### src/rtl/sobol_idx_gen.sv
// -----------------------------------------------------------------------------
// sobol_idx_gen
//
// Upstream scheduler for the Sobol stage. A run is started with a one-cycle
// i_start pulse. It then issues (idx, dim) request pairs over a valid/ready
// handshake in path-major, dimension-minor order:
//   for p in 0..np-1: for d in 0..nd-1: emit (base + p, d)
// At most one pair is issued per cycle. There is no bubble between accepted
// pairs. The end of each run, normal or aborted, is marked by a one-cycle
// o_done pulse.
//
// Optional feature: when SOBOL_IDX_SKIP_EN is defined, the port i_skip_in is
// added. Its value is latched on start and used as the base index. Without the
// macro the base index is 0.
//
// Ports
//   clk           in   system clock
//   rst_n         in   asynchronous active-low reset
//   i_start       in   start pulse, honoured only in IDLE
//   i_num_paths   in   [WIDTH]        number of paths (indices) to issue
//   i_num_dims    in   [clog2(M+1)]   dimensions per path, clamped to M
//   i_skip_in     in   [WIDTH]        base index (SOBOL_IDX_SKIP_EN only)
//   i_abort       in   terminates an active run
//   o_valid_out   out  request valid
//   i_ready_in    in   downstream accept
//   o_idx_out     out  [WIDTH]        Sobol index
//   o_dim_out     out  [clog2(M)]     dimension
//   o_busy        out  high while in RUN
//   o_done        out  one-cycle end-of-run pulse
// -----------------------------------------------------------------------------
module sobol_idx_gen #(
    parameter int WIDTH = 32,
    parameter int M     = 50
) (
    input  logic                       clk,
    input  logic                       rst_n,
    input  logic                       i_start,
    input  logic [WIDTH-1:0]           i_num_paths,
    input  logic [$clog2(M+1)-1:0]     i_num_dims,
`ifdef SOBOL_IDX_SKIP_EN
    input  logic [WIDTH-1:0]           i_skip_in,
`endif
    input  logic                       i_abort,
    output logic                       o_valid_out,
    input  logic                       i_ready_in,
    output logic [WIDTH-1:0]           o_idx_out,
    output logic [$clog2(M)-1:0]       o_dim_out,
    output logic                       o_busy,
    output logic                       o_done
);

    localparam int DW  = $clog2(M);
    localparam int NDW = $clog2(M+1);

    typedef enum logic [1:0] {
        S_IDLE = 2'd0,
        S_RUN  = 2'd1,
        S_DONE = 2'd2
    } state_t;

    state_t           r_state, w_state_next;
    logic [WIDTH-1:0] r_np,    w_np_next;
    logic [NDW-1:0]   r_nd,    w_nd_next;
    logic [WIDTH-1:0] r_base,  w_base_next;
    logic [WIDTH-1:0] r_path_cnt, w_path_next;
    logic [DW-1:0]    r_dim_cnt,  w_dim_next;
    logic             r_valid, w_valid_next;
    logic [WIDTH-1:0] r_idx,   w_idx_next;

    logic [WIDTH-1:0] w_base_in;
    logic [NDW-1:0]   w_nd_clamped;
    logic             w_accept;
    logic             w_last_dim;
    logic             w_last_path;

`ifdef SOBOL_IDX_SKIP_EN
    assign w_base_in = i_skip_in;
`else
    assign w_base_in = '0;
`endif

    assign w_nd_clamped = (i_num_dims > NDW'(M)) ? NDW'(M) : i_num_dims;
    assign w_accept     = r_valid & i_ready_in;
    assign w_last_dim   = (NDW'(r_dim_cnt) == (r_nd - NDW'(1)));
    assign w_last_path  = (r_path_cnt == (r_np - WIDTH'(1)));

    always_comb begin
        w_state_next = r_state;
        w_np_next    = r_np;
        w_nd_next    = r_nd;
        w_base_next  = r_base;
        w_path_next  = r_path_cnt;
        w_dim_next   = r_dim_cnt;
        w_valid_next = r_valid;
        w_idx_next   = r_idx;

        case (r_state)
            S_IDLE: begin
                if (i_start) begin
                    w_np_next   = i_num_paths;
                    w_nd_next   = w_nd_clamped;
                    w_base_next = w_base_in;
                    w_path_next = '0;
                    w_dim_next  = '0;
                    w_idx_next  = w_base_in;
                    if ((i_num_paths == '0) || (w_nd_clamped == '0)) begin
                        w_state_next = S_DONE;
                    end else begin
                        w_state_next = S_RUN;
                        w_valid_next = 1'b1;
                    end
                end
            end

            S_RUN: begin
                // Abort wins over advancing; a pair accepted on the same edge
                // is already delivered downstream and needs no bookkeeping.
                if (i_abort) begin
                    w_valid_next = 1'b0;
                    w_state_next = S_DONE;
                end else if (w_accept) begin
                    if (w_last_dim && w_last_path) begin
                        w_valid_next = 1'b0;
                        w_state_next = S_DONE;
                    end else if (!w_last_dim) begin
                        w_dim_next = r_dim_cnt + DW'(1);
                    end else begin
                        w_dim_next  = '0;
                        w_path_next = r_path_cnt + WIDTH'(1);
                        // Index wraps modulo 2^WIDTH by construction.
                        w_idx_next  = r_base + r_path_cnt + WIDTH'(1);
                    end
                end
            end

            S_DONE: begin
                w_state_next = S_IDLE;
            end

            default: begin
                w_state_next = S_IDLE;
                w_valid_next = 1'b0;
            end
        endcase
    end

    always_ff @(posedge clk or negedge rst_n) begin
        if (!rst_n) begin
            r_state    <= S_IDLE;
            r_np       <= '0;
            r_nd       <= '0;
            r_base     <= '0;
            r_path_cnt <= '0;
            r_dim_cnt  <= '0;
            r_valid    <= 1'b0;
            r_idx      <= '0;
        end else begin
            r_state    <= w_state_next;
            r_np       <= w_np_next;
            r_nd       <= w_nd_next;
            r_base     <= w_base_next;
            r_path_cnt <= w_path_next;
            r_dim_cnt  <= w_dim_next;
            r_valid    <= w_valid_next;
            r_idx      <= w_idx_next;
        end
    end

    assign o_valid_out = r_valid;
    assign o_idx_out   = r_idx;
    assign o_dim_out   = r_dim_cnt;
    assign o_busy      = (r_state == S_RUN);
    assign o_done      = (r_state == S_DONE);

endmodule

### config.mk
export PLATFORM = ihp-sg13g2
export DESIGN_NAME = sobol_idx_gen
export DESIGN_NICKNAME = d
export VERILOG_FILES = /design/src/rtl/sobol_idx_gen.sv
export SDC_FILE = /design/constraint.sdc
export NUM_CORES = 1
export LEC_CHECK = 0
export ABC_AREA = 1
export BUFFER_PORTS_ARGS = -buffer_cell sg13g2_buf_2
export CAP_MARGIN = 20
export CORE_MARGIN = 22
export CORE_UTILIZATION = 53
export CTS_CLUSTER_SIZE = 6
export DETAILED_ROUTE_END_ITERATION = 10
export PLACE_DENSITY_LB_ADDON = 0.08
export SYNTH_ARGS = -nofsm -noshare
export SYNTH_HDL_FRONTEND = slang
export SYNTH_SLANG_ARGS = --single-unit
### constraint.sdc
create_clock -name clk -period 3.5 [get_ports clk]
set_clock_uncertainty 0.2 [all_clocks]
set_input_delay 0.525 -clock clk [delete_from_list [all_inputs] [get_ports clk]]
set_output_delay 0.525 -clock clk [all_outputs]
set_load 0.02 [all_outputs]
# --- Yosys cells after proc, flatten, opt, wreduce, memory -nomap -nowiden ---
# Index checks and enable logic that the tools add are counted.
totals:
  reg_bits: 79
  latch_bits: 0
  ram_bits: 0
  mem_bits_ro: 0
  inputBits: 43
  output_inout_bits: 41
  elab_cells: 61
  mem_count: 0
op_classes:
  add_sub_neg: 4
  multipliers: 0
  div_mod_pow: 0
  order_cmp: 1
  eq_ne: 12
  n_shift: 0
  mux: 25
  bitwise_logic: 2
  n_reduce_logical: 11
op_table:
  columns: ["cell", "count"]
  rows:
  - ["2-to-1 mux 32 bit", 5]
  - ["case mux 32 bit (2 select lines)", 1]
  - ["2-to-1 mux 6 bit", 6]
  - ["adder 32 x 1 -> 32 bit, second input constant", 1]
  - ["equality test 32 bit", 1]
  - ["logical NOT 32 bit", 1]
  - ["subtractor 32 x 1 -> 32 bit, second input constant", 1]
  - ["case mux 6 bit (2 select lines)", 1]
  - ["2-to-1 mux 2 bit", 5]
  - ["AND reduction 5 bit", 2]
  - ["!= test 2 bit, second input constant", 4]
  - ["adder 6 x 1 -> 6 bit, second input constant", 1]
  - ["equality test 6 bit", 1]
  - ["> comparator 6 bit, second input constant", 1]
  - ["logical NOT 6 bit", 1]
  - ["!= test 3 x 2 -> 1 bit, second input constant", 2]
  - ["AND reduction 6 bit", 1]
  - ["subtractor 6 x 1 -> 6 bit, second input constant", 1]
  - ["2-to-1 mux 1 bit", 5]
  - ["!= test 2 x 1 -> 1 bit, second input constant", 2]
  - ["case mux 2 bit (2 select lines)", 1]
  - ["case mux 1 bit (3 select lines)", 1]
  - ["AND reduction 3 bit", 1]
  - ["equality test 2 x 1 -> 1 bit, second input constant", 1]
  - ["8 further kinds", 8]

# --- Logic depth before layout (Yosys ltp) ---
# Gate-level depths: netlist of the first run.
depth:
  word_depth: 7
  ltp_mapped: 29

# --- Least setup slack after synthesis of the first run ---
# Ideal clock, no wire load.
synth_timing:
  path_type: "register to register"
  from: "register r_np[1]"
  to: "register r_idx[30], in the netlist o_idx_out[30]"
  setup_time_ns: 0.120
  arrival_ns: 3.038
  required_time_ns: 3.180
  slack_ns: 0.142
  path_stages_with_launch: 27
  n_path_buf: 3
  path_cell_list: "dfrbpq_1 nor2_2 nand4_1 nor3_2 nand4_1 nor3_2 nand4_1 nor3_2 nand4_1 nor3_2 nand4_1 nor2_2 nand3_1 nor2_2 nand3_1 nand2_1 nand2_2 nor2b_2 nand3_1 nand2_1 nand2_2 buf_8 nand3_1 buf_8 buf_16 nand2_2 nand2_1"
synth_between:
  elab_chain_cells: 5
synth_lines:
  columns: ["element", "line", "rtl"]
  rows:
  - ["from (decl)", "62", "logic [WIDTH-1:0] r_np, w_np_next;"]
  - ["from (signal assigned)", "159", "r_np <= w_np_next;"]
  - ["subtractor 32 x 1 -> 32 bit", "85", "assign w_last_path = (r_path_cnt == (r_np - WIDTH'(1)));"]
  - ["equality test 32 bit", "85", null]
  - ["logical AND 1 bit", "122", "if (w_last_dim && w_last_path) begin"]
  - ["!= test 2 bit (no line)", null, null]
  - ["AND reduction 6 bit (no line)", null, null]
  - ["to (signal assigned)", "165", "r_idx <= w_idx_next;"]
  - ["to (decl)", "68", "logic [WIDTH-1:0] r_idx, w_idx_next;"]
# Every way passes these cells.
# A chain may end at the register's enable or synchronous reset.

# --- Worst setup path in the final report of the first run ---
layout_timing:
  from: "register r_np[0]"
  to: "register r_idx[2], in the netlist o_idx_out[2]"
# Same word-level chain as after synthesis.

==> results of run 1 <==
metal layers:
metal | part of all wire [%] | GRT usage [%]
Metal2 | 53 | 22.1
Metal3 | 43 | 13.5
Metal4 | 3.8 | 0
Metal5 | 0 | 0
what timing repair did:
action                                  CTS  global route
setup buffers                             0            21
gates cloned                              0             0
endpoints found under the setup margin    1            39
hold buffers                              0             0
resized for setup                         2            41
pin swaps                                 0            17
how the worst max path moves through the flow:
stage / endpoint / slack, ns / cells after the start
floorplan: o_idx_out[30] / 0.14 / 26
global placement: o_idx_out[31] / 0.1 / 25
detailed placement: o_idx_out[31] / -0.06 / 25
CTS: o_idx_out[31] / 0.03 / 25
global route: o_idx_out[26] / -0.35 / 26
finish: o_idx_out[2] / -0.06 / 24
through the flow:
step	setup TNS [ns]	setup slack [ns]	instances	hold WS, ns	util (%)
6_report	-0.819	-0.0577	934	0.106	64.5
5_1_grt	-12.32	-0.353	934	0.126	64.5
4_1_cts	0	0.0278	913	0.106	62.3
3_5_place_dp	-0.0567	-0.0567	895	0.0958	60.0
3_3_place_gp	0	0.0951	895	0.0928	60.0
2_1_floorplan	0	0.142	777	0.0761	-
flip-flops by register name, indices dropped and copies added (netlist names):
register and cells:
o_dim_out 6, o_valid_out 1, r_state 2, r_nd 6
o_idx_out 32, r_np 32
power by group through the flow:
stage / logic, mW / registers, mW / clock network, mW
final: 1.19 / 1.69 / 0.589
after global routing: 1.33 / 1.71 / 0.635
after CTS: 1.07 / 1.68 / 0.599
after detailed placement: 1.06 / 1.70 / 0
after global placement: 1.03 / 1.69 / 0
after floorplan: 0.821 / 1.67 / 0
cell type report:
class                           instances  share of cell area (%)
Timing Repair Buffer                  167                    13.5
Clock buffer                           17                    3.37
Inverter                              105                    4.93
Clock inverter                          1                  0.0468
Sequential cell                        79                    33.3
Multi-Input combinational cell        565                    44.8
worst max-delay path: stages (launching register included):
cell and delay, ns:
dfrbpq_2 0.19, nor2_2 0.09, nand4_1 0.17, nor3_2 0.17, nand4_1 0.20, nor3_2 0.13
nand4_1 0.18, nor3_2 0.15, nand4_1 0.19, nor3_2 0.16, nand4_1 0.16, buf_2 0.14
nor2_2 0.07, nand3_1 0.18, nor2_2 0.09, nand3_1 0.14, nand3_1 0.09, nand2_2 0.07
nand3_1 0.05, nand2_1 0.06, nand2_2 0.07, buf_4 0.14, buf_4 0.12, nand4_1 0.15
nand2_2 0.08
cell usage in the layout, fill, tap and decap left out, drive strengths merged:
cell type,instances
a21oi,14
buf,184
a22oi,1
xor2,3
nor2b,10
mux2,1
and3,1
inv,106
nand2b,10
a21o,4
nor4,7
nor2,83
dfrbpq,79
nand2,206
o21ai,44
nand3,52
xnor2,25
and2,7
nand4,47
nor3,50
logic make-up (layout without fill, tap and decap cells):
logic type / Yosys count / count (layout) / synth area share, %
muxes: 1 / 1 / 0.183
xor gates and xnor gates: 28 / 28 / 4.11
AOI/OAI and AO/OA: 63 / 63 / 5.94
DFF: 79 / 79 / 39.1
and+or+nand+nor: 473 / 473 / 41.2
buffers and inverters: 133 / 290 / 9.41
==> flow_metrics.tcl, run 1 <==
set metrics [dict create \
    timing.rr.start "r_np[0]" \
    p_switching_mw 1.09 \
    post-route-worst-setup-slack_ns -0.0577 \
    crit_path_end_kind "flop" \
    drc_errors 0 \
    place.gp.congestion 0.547 \
    powerDensity_mw_per_mm2 298 \
    p_int_mw 2.38 \
    grt_max_degree 17 \
    worst_pin_slew_ns 0.350 \
    slew_viol_final 0 \
    core_sq_mm 0.0180 \
    dr.pass1.iters 4 \
    seq_area_sq_mm 0.00387 \
    tapCellCount 0 \
    crit_path_max_fanout 8 \
    hold_viol 0 \
    finalCritPeriodShare_pct 102 \
    ir_worst_vdd_mv 6.30 \
    cts_buffers 17 \
    clkTransAtPathRegs_ns 0.03 \
    metal3WireLength_mm 9.18 \
    grt_pass1_wl_mm 33.4 \
    drtIter0Drc 267 \
    grt_usage_pct 8.66 \
    area_growth_pct 17.6 \
    p_seq_share_pct 48.6 \
    clkSinkCount 79 \
    ys_warn_count 1 \
    ys_types 29 \
    yosys-top-cells-count "nand2_1 (172), inv_1 (104), dfrbpq_1 (79), nor2_1 (79), nand3_1 (52)" \
    clockBufferDepth 2 \
    overflow 0 \
    rr_worst_depth 24 \
    clock_latency_ns 0.34 \
    clock-root-buffer "buf_4" \
    synth_area_sq_mm 0.00989 \
    fill_cells 1004 \
    power.share.clock_pct 17.0 \
    r2r-end "o_idx_out[2]" \
    avgSynthCellArea_sq_um 12.7 \
    power_mw 3.47 \
    yosysMostFrequentCell "nand2_1" \
    drive_gt1_share_pct 20.8 \
    critPathLaunchType "flop" \
    die_h_microns 181 \
    wl_mm 21.4 \
    max_cap_violations 0 \
    worstSetupPathType "reg -> reg" \
    grt_pass1_vias 5392 \
    via_per_inst 5.90 \
    synthTopCellsByArea "dfrbpq_1 (39%), nand2_1 (13%), nor2_1 (5.8%)" \
    synth_top_area_share_pct 39.1 \
    wire_per_inst_microns 22.9 \
    leakage_nw 450 \
    worstHoldStart "r_np[23]" \
    yosys.area.top_type "dfrbpq_1" \
    n_antenna_cell 0 \
    fmax_ghz 0.281 \
    p_comb_share_pct 34.4 \
    metal4WireLength_microns 805 \
    pin_count 84 \
    dp_hpwl_mm 17.3 \
    failed_checks "fanout limit, setup timing" \
    antenna_found_initial 0 \
    synth-main-ff-cell "dfrbpq_1" \
    final.min_clock_period_ns 3.56 \
    rsz0062_at_grt "yes" \
    dieWidth_microns 181 \
    multiInputGateArea_sq_mm 0.00521 \
    worstPathArrival_ns 3.57 \
    htree_levels 4 \
    initial_utilization_pct 54.8 \
    worstPathRequired_ns 3.51 \
    ys_ff_latch 79 \
    finalNetCount 978 \
    startpoint "r_np[0]" \
    syn_nets 820 \
    syn_inst 777 \
    dieArea_sq_mm 0.0326 \
    wl_metal2_mm 11.4 \
    min_path_type "reg -> reg" \
    io_buffers 83 \
    place_area_sq_mm 0.0108 \
    setup_viol 35 \
    maxSlewHeadroom_pct 86.0 \
    yosysSeqAreaShare_pct 39.1 \
    hold_depth 2 \
    rows 35 \
    cts_tree "built" \
    design_area_sq_mm 0.0116 \
    switching_share_pct 31.4 \
    status "finished, violations left" \
    ant_nets 0 \
    vias 5513 \
    drv_fanout 1 \
    min_to "r_np[23]" \
    r2r_slack_ns -0.06 \
]
Note: power is estimated with default switching activity, not from simulation.
==> run 2: changes to the inputs <==
--- a/config.mk
+++ b/config.mk
@@ -6,12 +6,12 @@
 export NUM_CORES = 1
 export LEC_CHECK = 0
 export ABC_AREA = 1
-export BUFFER_PORTS_ARGS = -buffer_cell sg13g2_buf_2
 export CAP_MARGIN = 20
 export CORE_MARGIN = 22
-export CORE_UTILIZATION = 53
+export CORE_UTILIZATION = 58
 export CTS_CLUSTER_SIZE = 6
 export DETAILED_ROUTE_END_ITERATION = 10
+export DONT_BUFFER_PORTS = 1
 export PLACE_DENSITY_LB_ADDON = 0.08
 export SYNTH_ARGS = -nofsm -noshare
 export SYNTH_HDL_FRONTEND = slang
==> flow_metrics.tcl, run 2 (synthesized netlist as in run 1, its figures left out) <==
set metrics [dict create \
    post-route-util_pct 65.3 \
    die_h_microns 175 \
    crit_path_end_kind "flop" \
    overflow 0 \
    ant_nets 0 \
    worst_pin_slew_ns 0.498 \
    r2r-end "o_idx_out[27]" \
    powerDensity_mw_per_mm2 315 \
    cts_tree "built" \
    maxSlewHeadroom_pct 80.1 \
    fmax_ghz 0.291 \
    cpPeakStageDelay_ns 0.20 \
    status "finished, violations left" \
    grt_pass1_vias 4979 \
    mostFrequentLayoutCells "nand2_1 (152), inv_1 (105), dfrbpq_1 (77)" \
    rsz0062_at_grt "yes" \
    hold_viol 0 \
    rows 34 \
    clkSinkCount 79 \
    failed_checks "fanout limit" \
    drv_fanout 1 \
    grt_usage_pct 8.86 \
    dieArea_sq_mm 0.0305 \
    cts_buffers 17 \
    r2r_slack_ns 0.06 \
    setup_viol 0 \
    leakage_nw 408 \
    timing.rr.start "r_np[0]" \
    crit_path_max_fanout 5 \
    dp_hpwl_mm 16.1 \
    drive_gt1_share_pct 13.4 \
    place.gp.congestion 0.555 \
    startpoint "r_np[0]" \
    dieWidth_microns 175 \
    via_per_inst 6.16 \
    htree_levels 4 \
    antenna_found_initial 0 \
    pin_count 84 \
    grt_max_degree 80 \
    tapCellCount 0 \
    critPathLaunchType "flop" \
    area_growth_pct 10.3 \
    clock_latency_ns 0.33 \
    ir_worst_vdd_mv 9.72 \
    n_antenna_cell 0 \
    clkTransAtPathRegs_ns 0.03 \
    layout_commonest_cell "nand2_1" \
    drtIter0Drc 228 \
    vias 5239 \
    worstPathArrival_ns 3.45 \
    min_path_type "in -> async" \
    io_buffers 0 \
    power_mw 3.43 \
    clockBufferDepth 2 \
    rr_worst_depth 28 \
    grt_pass1_wl_mm 31.3 \
    cp_slowest_cell "dfrbpq_2" \
    dr.pass1.iters 4 \
    initial_utilization_pct 59.2 \
    hold_ws_ns 0.0942 \
    final.min_clock_period_ns 3.44 \
    core_sq_mm 0.0167 \
    max_cap_violations 0 \
    worstSetupPathType "reg -> reg" \
    place_area_sq_mm 0.00995 \
    worstPathRequired_ns 3.51 \
    slew_viol_final 0 \
    clock-root-buffer "buf_4" \
    finalNetCount 895 \
    wl_metal2_mm 11.2 \
    finalCritPeriodShare_pct 98.3 \
    metal3WireLength_mm 8.55 \
    wire_per_inst_microns 24.3 \
    metal4WireLength_microns 856 \
    wl_mm 20.6 \
    drc_errors 0 \
    design_area_sq_mm 0.0109 \
]
==> run 2: layout make-up <==
cell class,count,area (sq um)
multi-input cells,565,5210
clock inverters,1,5.44
flip-flops and latches,79,3870
fillers,909,5800
inverters,105,573
repair buffers,84,858
clock buffers,17,392
==> run 2: layer usage <==
metal | GRT usage [%] | part of all wire [%]
Metal2 | 22.9 | 54
Metal3 | 13.6 | 41
Metal4 | 0.119 | 4.1
Metal5 | 0 | 0
==> run 2: power by group <==
| part | switching [mW] | internal [mW] |
|---|---|---|
| combinational | 0.686 | 0.476 |
| sequential | 0.144 | 1.54 |
| clock | 0.239 | 0.345 |
==> run 2: per-stage QoR <==
stage	TNS [ns]	std cells	worst slack, ns
after floorplan	0	777	0.142
after detailed placement	-0.0826	803	-0.0716
after global routing	-6.21	851	-0.188
after global placement	0	803	0.0373
final	0	851	0.0608
after CTS	0	822	0.0189
==> run 2: what timing repair did <==
action / in CTS / in global routing
hold buffers: 0 / 0
resized for setup: 2 / 55
setup buffers: 1 / 29
setup endpoints to repair: 13 / 38
endpoints found under the hold margin: 0 / 0
pin swaps: 1 / 20
==> run 2: critical path, delay by kind of cell (launching register included) <==
kind          cells  cell delay, ns
simple gates     23            2.40
buf+inv           5            0.53
flops             1            0.20
==> run 2: worst max path at each step <==
stage               endpoint  slack, ns
2_1_floorplan  o_idx_out[30]       0.14
3_3_place_gp   o_idx_out[31]       0.04
3_5_place_dp   o_idx_out[31]      -0.07
4_1_cts        o_idx_out[31]       0.02
5_1_grt        o_idx_out[20]      -0.19
6_report       o_idx_out[27]       0.06
